[src/rtl/ooo_pkg.sv]
// Shared out-of-order core definitions: default table sizes and the register-status entry.
package ooo_pkg;

    localparam int DEF_NUM_REGS  = 32;
    localparam int DEF_ROB_DEPTH = 16;
    localparam int DEF_NUM_CKPT  = 4;

    localparam int REG_IDX_W  = $clog2(DEF_NUM_REGS);
    localparam int ROB_IDX_W  = $clog2(DEF_ROB_DEPTH);
    localparam int CKPT_IDX_W = $clog2(DEF_NUM_CKPT);

    // Entries are stored flattened as {busy, rob}; this struct names that layout.
    typedef struct packed {
        logic                 busy;
        logic [ROB_IDX_W-1:0] rob;
    } reg_stat_t;

endpackage

[src/rtl/regstat_ckpt_bank.sv]
// Branch checkpoint slots for the register status table.
// Committing instructions are scrubbed from every slot so a restored image never resurrects them.
module regstat_ckpt_bank
    import ooo_pkg::*;
#(
    parameter int NUM_REGS  = DEF_NUM_REGS,
    parameter int ROB_DEPTH = DEF_ROB_DEPTH,
    parameter int NUM_CKPT  = DEF_NUM_CKPT
) (
    input  logic                                            i_clk,
    input  logic                                            i_reset_n,
    input  logic                                            i_flush,
    input  logic                                            i_commit_valid,
    input  logic [$clog2(NUM_REGS)-1:0]                     i_commit_dest,
    input  logic [$clog2(ROB_DEPTH)-1:0]                    i_commit_rob,
    input  logic                                            i_save,
    input  logic [$clog2(NUM_CKPT)-1:0]                     i_save_id,
    input  logic [NUM_REGS-1:0][$clog2(ROB_DEPTH):0]        i_save_image,
    input  logic [$clog2(NUM_CKPT)-1:0]                     i_restore_id,
    output logic [NUM_REGS-1:0][$clog2(ROB_DEPTH):0]        o_restore_image
);

    localparam int REG_W  = $clog2(NUM_REGS);
    localparam int ROB_W  = $clog2(ROB_DEPTH);
    localparam int CKPT_W = $clog2(NUM_CKPT);
    localparam int ENT_W  = ROB_W + 1;

    logic [NUM_CKPT-1:0][NUM_REGS-1:0][ENT_W-1:0] r_slot;
    logic [NUM_CKPT-1:0][NUM_REGS-1:0][ENT_W-1:0] w_cleared;
    logic [NUM_CKPT-1:0][NUM_REGS-1:0][ENT_W-1:0] w_slot_next;

    // Register 0 is never busy in any image, so the scrub starts at 1.
    always_comb begin
        w_cleared = r_slot;
        for (int s = 0; s < NUM_CKPT; s++) begin
            for (int r = 1; r < NUM_REGS; r++) begin
                if (i_commit_valid && i_commit_dest == REG_W'(r) &&
                    r_slot[s][r][ROB_W-1:0] == i_commit_rob) begin
                    w_cleared[s][r] = '0;
                end
            end
        end
    end

    assign o_restore_image = w_cleared[i_restore_id];

    always_comb begin
        w_slot_next = w_cleared;
        for (int s = 0; s < NUM_CKPT; s++) begin
            if (i_save && i_save_id == CKPT_W'(s)) begin
                w_slot_next[s] = i_save_image;
            end
        end
    end

    always_ff @(posedge i_clk or negedge i_reset_n) begin
        if (!i_reset_n) begin
            r_slot <= '0;
        end else if (i_flush) begin
            r_slot <= '0;
        end else begin
            r_slot <= w_slot_next;
        end
    end

endmodule

[src/rtl/regstat_ckpt.sv]
// Register status table (producer ROB tag per architectural register) for an OoO core.
// Define REGSTAT_CKPT_EN to add branch checkpoint save/restore; otherwise recovery is flush-only.
module regstat_ckpt
    import ooo_pkg::*;
#(
    parameter int NUM_REGS  = DEF_NUM_REGS,
    parameter int ROB_DEPTH = DEF_ROB_DEPTH,
    parameter int NUM_CKPT  = DEF_NUM_CKPT
) (
    input  logic                             clk,
    input  logic                             reset_n,
    input  logic                             flush,
    input  logic                             issue_valid,
    input  logic [$clog2(NUM_REGS)-1:0]      issue_dest,
    input  logic [$clog2(ROB_DEPTH)-1:0]     issue_rob,
    input  logic                             commit_valid,
    input  logic [$clog2(NUM_REGS)-1:0]      commit_dest,
    input  logic [$clog2(ROB_DEPTH)-1:0]     commit_rob,
    input  logic [$clog2(NUM_REGS)-1:0]      rs1,
    input  logic [$clog2(NUM_REGS)-1:0]      rs2,
`ifdef REGSTAT_CKPT_EN
    input  logic                             ckpt_save,
    input  logic [$clog2(NUM_CKPT)-1:0]      ckpt_save_id,
    input  logic                             ckpt_restore,
    input  logic [$clog2(NUM_CKPT)-1:0]      ckpt_restore_id,
`endif
    output logic [$clog2(ROB_DEPTH)-1:0]     q_j,
    output logic [$clog2(ROB_DEPTH)-1:0]     q_k,
    output logic                             busy_j,
    output logic                             busy_k
);

    localparam int REG_W = $clog2(NUM_REGS);
    localparam int ROB_W = $clog2(ROB_DEPTH);
    localparam int ENT_W = ROB_W + 1;

    logic [NUM_REGS-1:0][ENT_W-1:0] r_table;
    logic [NUM_REGS-1:0][ENT_W-1:0] w_updated;
    logic [NUM_REGS-1:0][ENT_W-1:0] w_next;

    // A commit only frees the register if no younger instruction has since renamed it.
    always_comb begin
        w_updated = r_table;
        for (int r = 1; r < NUM_REGS; r++) begin
            if (commit_valid && commit_dest == REG_W'(r) &&
                r_table[r][ROB_W-1:0] == commit_rob) begin
                w_updated[r] = '0;
            end
            if (issue_valid && issue_dest == REG_W'(r)) begin
                w_updated[r] = {1'b1, issue_rob};
            end
        end
    end

    always_comb begin
        busy_j = r_table[rs1][ROB_W];
        q_j    = r_table[rs1][ROB_W-1:0];
        busy_k = r_table[rs2][ROB_W];
        q_k    = r_table[rs2][ROB_W-1:0];
        if (commit_valid && commit_dest == rs1 && q_j == commit_rob) begin
            busy_j = 1'b0;
        end
        if (commit_valid && commit_dest == rs2 && q_k == commit_rob) begin
            busy_k = 1'b0;
        end
    end

`ifdef REGSTAT_CKPT_EN
    logic [NUM_REGS-1:0][ENT_W-1:0] w_restored;

    regstat_ckpt_bank #(
        .NUM_REGS  (NUM_REGS),
        .ROB_DEPTH (ROB_DEPTH),
        .NUM_CKPT  (NUM_CKPT)
    ) u_bank (
        .i_clk           (clk),
        .i_reset_n       (reset_n),
        .i_flush         (flush),
        .i_commit_valid  (commit_valid),
        .i_commit_dest   (commit_dest),
        .i_commit_rob    (commit_rob),
        .i_save          (ckpt_save),
        .i_save_id       (ckpt_save_id),
        .i_save_image    (w_next),
        .i_restore_id    (ckpt_restore_id),
        .o_restore_image (w_restored)
    );

    // A restore discards this cycle's issue; saving w_next captures the restored image.
    assign w_next = ckpt_restore ? w_restored : w_updated;
`else
    assign w_next = w_updated;
`endif

    always_ff @(posedge clk or negedge reset_n) begin
        if (!reset_n) begin
            r_table <= '0;
        end else if (flush) begin
            r_table <= '0;
        end else begin
            r_table <= w_next;
        end
    end

endmodule

[config.mk]
export PLATFORM = asap7
export DESIGN_NAME = regstat_ckpt
export DESIGN_NICKNAME = d
export VERILOG_FILES = /design/src/rtl/ooo_pkg.sv /design/src/rtl/regstat_ckpt_bank.sv /design/src/rtl/regstat_ckpt.sv
export SDC_FILE = /design/constraint.sdc
export NUM_CORES = 1
export LEC_CHECK = 0
export BUFFER_PORTS_ARGS = -buffer_cell BUFx2_ASAP7_75t_R
export CAP_MARGIN = 20
export CELL_PAD_IN_SITES_DETAIL_PLACEMENT = 1
export CELL_PAD_IN_SITES_GLOBAL_PLACEMENT = 1
export CORE_UTILIZATION = 51
export CORNER = BC
export DETAILED_ROUTE_END_ITERATION = 10
export GPL_TIMING_DRIVEN = 0
export HOLD_SLACK_MARGIN = 3.0
export PLACE_DENSITY_LB_ADDON = 0.1
export SYNTH_ARGS = -nofsm -noshare
export SYNTH_HDL_FRONTEND = slang
export SYNTH_SLANG_ARGS = --single-unit
export TNS_END_PERCENT = 50
[constraint.sdc]
# times in ps, capacitances in fF
create_clock -name clk -period 236 [get_ports clk]
set_input_delay 11.8 -clock clk [delete_from_list [all_inputs] [get_ports clk]]
set_output_delay 11.8 -clock clk [all_outputs]
set_load 3 [all_outputs]
==> results.cfg <==
[cells_and_area]
n_antenna_cell = 0
largest_register_ffs = 155
regMostFlops = r_table
fin_area_um2 = 211
final_common_cell = INVx1
layoutNonFillerInstCount = 1838
layout-drive-gt1-share = 0.342
fillers = 2671
nNetsFinal = 1720
final_cell_mix = INVx1 (185), DFFASRHQNx1 (155), TIEHIx1 (155), NAND2x1 (127), OA211x2 (120)
reg_top3 = r_table (155)
fin_util = 0.587
area_delta_synth_final_pct = 13.5

[clock_tree]
clk_path_buf_depth = 2
cts.clk_slew.worst_paths_ps = 16
clk_latency_ps = 67
cts_tree = done
htree_levels = 4
ctsRootBufferMaster = BUFx4
cts_buffers = 17
clock_sinks = 155

[global_routing]
grt_max_degree = 54
overflow = 0
grt_pass1_vias = 14500
grt_pass1_wl_um = 10000
grt_use_total = 0.200

[detailed_routing]
ant_nets = 0
wl_um = 7330
wire_per_inst_um = 3.99
wl_m2_um = 2330
dr_wl_m3_um = 3610
drt_iter0_drc = 485
wl_m4_um = 1160
drc_errors = 0
viasPerCell = 9.19
vias = 16900
drtPass1Iterations = 4

[timing]
holdWs_ps = 8.35
fin_crit_ps = 301
tns_ps = -317
fmax_mhz = 3320
drv_slew = 0
fin_crit_sh = 1.27
hold_viol_final = 0
rsz0062_at_grt = true
setup_ws_ps = -64.8
clock_skew_ps = 4.50
setup_viol = 10
slew_headroom = 0.440
tightestPinTransition_ps = 179

[pwr]
peakVddDrop_uv = 7000
p_switching_uw = 785
combPwrFrac = 0.293
leakage_nw = 119
sw_frac_of_total = 0.355
intPower_mw = 1.43
pwr-share-seq = 0.254
power_density_nw_per_um2 = 10500
p_clk_frac = 0.453
power_mw = 2.21

[synthesis]
synthArstFlopShare = 1.00
seq_area_frac_synth = 0.316
synthFlopType = DFFASRHQNx1
yosys-top-cells-area = DFFASRHQNx1 (32%), XOR2x2 (9.2%), OA211x2 (7.5%)
avgSynthCellArea_um2 = 0.132
synth_warnings = 1
synth_cell_types = 42
synth_cells = 1411
netlist_area_um2 = 186
synth-seq-cells = 155
synth_top_area_share = 0.316
synth_top_cell_by_area = DFFASRHQNx1

[worst_hold_path]
hp-class = primary input to asynchronous set/reset pin

[worst_setup_path]
path_buf_inv = 1
path_cells = NAND2x1, OA211x2, OA21x2, OA33x2, XNOR2x1, AO221x1, OA31x2, BUFx6f
startpoint_type = flop
path_max_fanout = 3
arrival_ps = 289
critical-path-max-stage-delay_ps = 53
cp_top_family = compound AO/OA/AOI/OAI gates
critPathCaptureType = primary output
crit_type = flop to primary output
cp_slowest_cell = DFFASRHQNx1
cp.required_ps = 224

[place]
place_area_um2 = 199
dp.cells = 1736
place.gp.congestion = 0.727
io_buffers = 29
pre_cts_slack_ps = -11.4
place_hpwl_um = 5400

[outcome]
violations = setup timing
status = complete, but fails checks

[floorplanning]
ioPinCount = 43
die-area_um2 = 445
die_w_um = 21.1
initial_core_util = 0.517
die_h_um = 21.1
core_um2 = 359
rows = 70

[job]
cap_viol_max_count = 0
-- final timing paths --
check                               from           end  slack, ps  depth (start not counted)
min in group clk           issue_dest[4]  r_table[137]          8                          4
max in group asynchronous        reset_n   r_table[93]        169                          5
max reg2reg                  r_table[35]   r_table[37]         24                          8
min reg2reg                 r_table[124]  r_table[124]         40                          1
min                              reset_n  r_table[158]          8                          6
max                          r_table[85]        busy_k        -65                          8
-- worst min-delay path: stages --
cell	delay, ps
BUFx2	10
BUFx2	11
BUFx2	12
BUFx3	11
BUFx2	20
BUFx16f	20
-- logic make-up (layout without fill, tap and decap cells) --
logic type / after synthesis / count (layout) / share of synthesized area
XOR/XNOR: 115 / 115 / 0.0996
other: 1 / 155 / 0.000235
AO/OA/AOI/OAI: 492 / 492 / 0.312
flip-flops: 155 / 155 / 0.316
buffers and inverters: 295 / 428 / 0.0999
AND/OR/NAND/NOR: 353 / 353 / 0.172
-- layout make-up --
cell class	instances	area (um2)	share of cell area
multi-input combinational	960	108	0.514
sequential	155	58.8	0.279
timing repair buffer	103	8.85	0.0420
clock inverter	4	0.292	0.00138
tie	155	6.78	0.0321
buffer	109	10.4	0.0494
inverter	186	8.15	0.0386
tap	140	4.08	0.0194
clock buffer	26	5.12	0.0243
-- repair_timing --
item | 4_1_cts | 5_1_grt
endpoints found under the setup margin | 10 | 10
gates resized for setup | 15 | 0
hold buffers | 35 | 0
setup buffers | 27 | 10
endpoints found under the hold margin | 187 | 0
pin swaps | 19 | 9
-- synth_stat cells (all sizes together) (2+ instances only) --
cell       number
OA211         120
OAI22           5
AO32           37
AOI22           7
OAI21          19
NAND2         127
OA31            3
AO211           2
AND3           53
AOI211         20
OA21           53
BUF           109
AOI21           8
AND5           10
AO221          13
AO21          100
XNOR2           9
OR3            21
NOR2           72
OR2            10
INV           186
XOR2          106
AO22           96
AOI221          2
DFFASRHQN     155
AND2           26
OA33            4
NAND3           3
AND4           28
-- layer usage --
metal  global-route usage  vias up  share of wire
M6                      0        0              0
M4                 0.0744      179           0.16
M2                  0.435     9599           0.32
M1                      -     5373              -
M3                  0.416     1732           0.49
M5                 0.0473        0          0.032
M7                      0        -              0
-- power groups by stage --
stage | clock, mW | sequential (mW) | combinational [mW]
finish | 1.00 | 0.562 | 0.648
global route | 1.03 | 0.562 | 0.656
CTS | 1.00 | 0.562 | 0.628
detailed placement | 0 | 0.576 | 0.608
global placement | 0 | 0.576 | 0.599
floorplan | 0 | 0.574 | 0.459
Power figures use the tool's default switching activity.
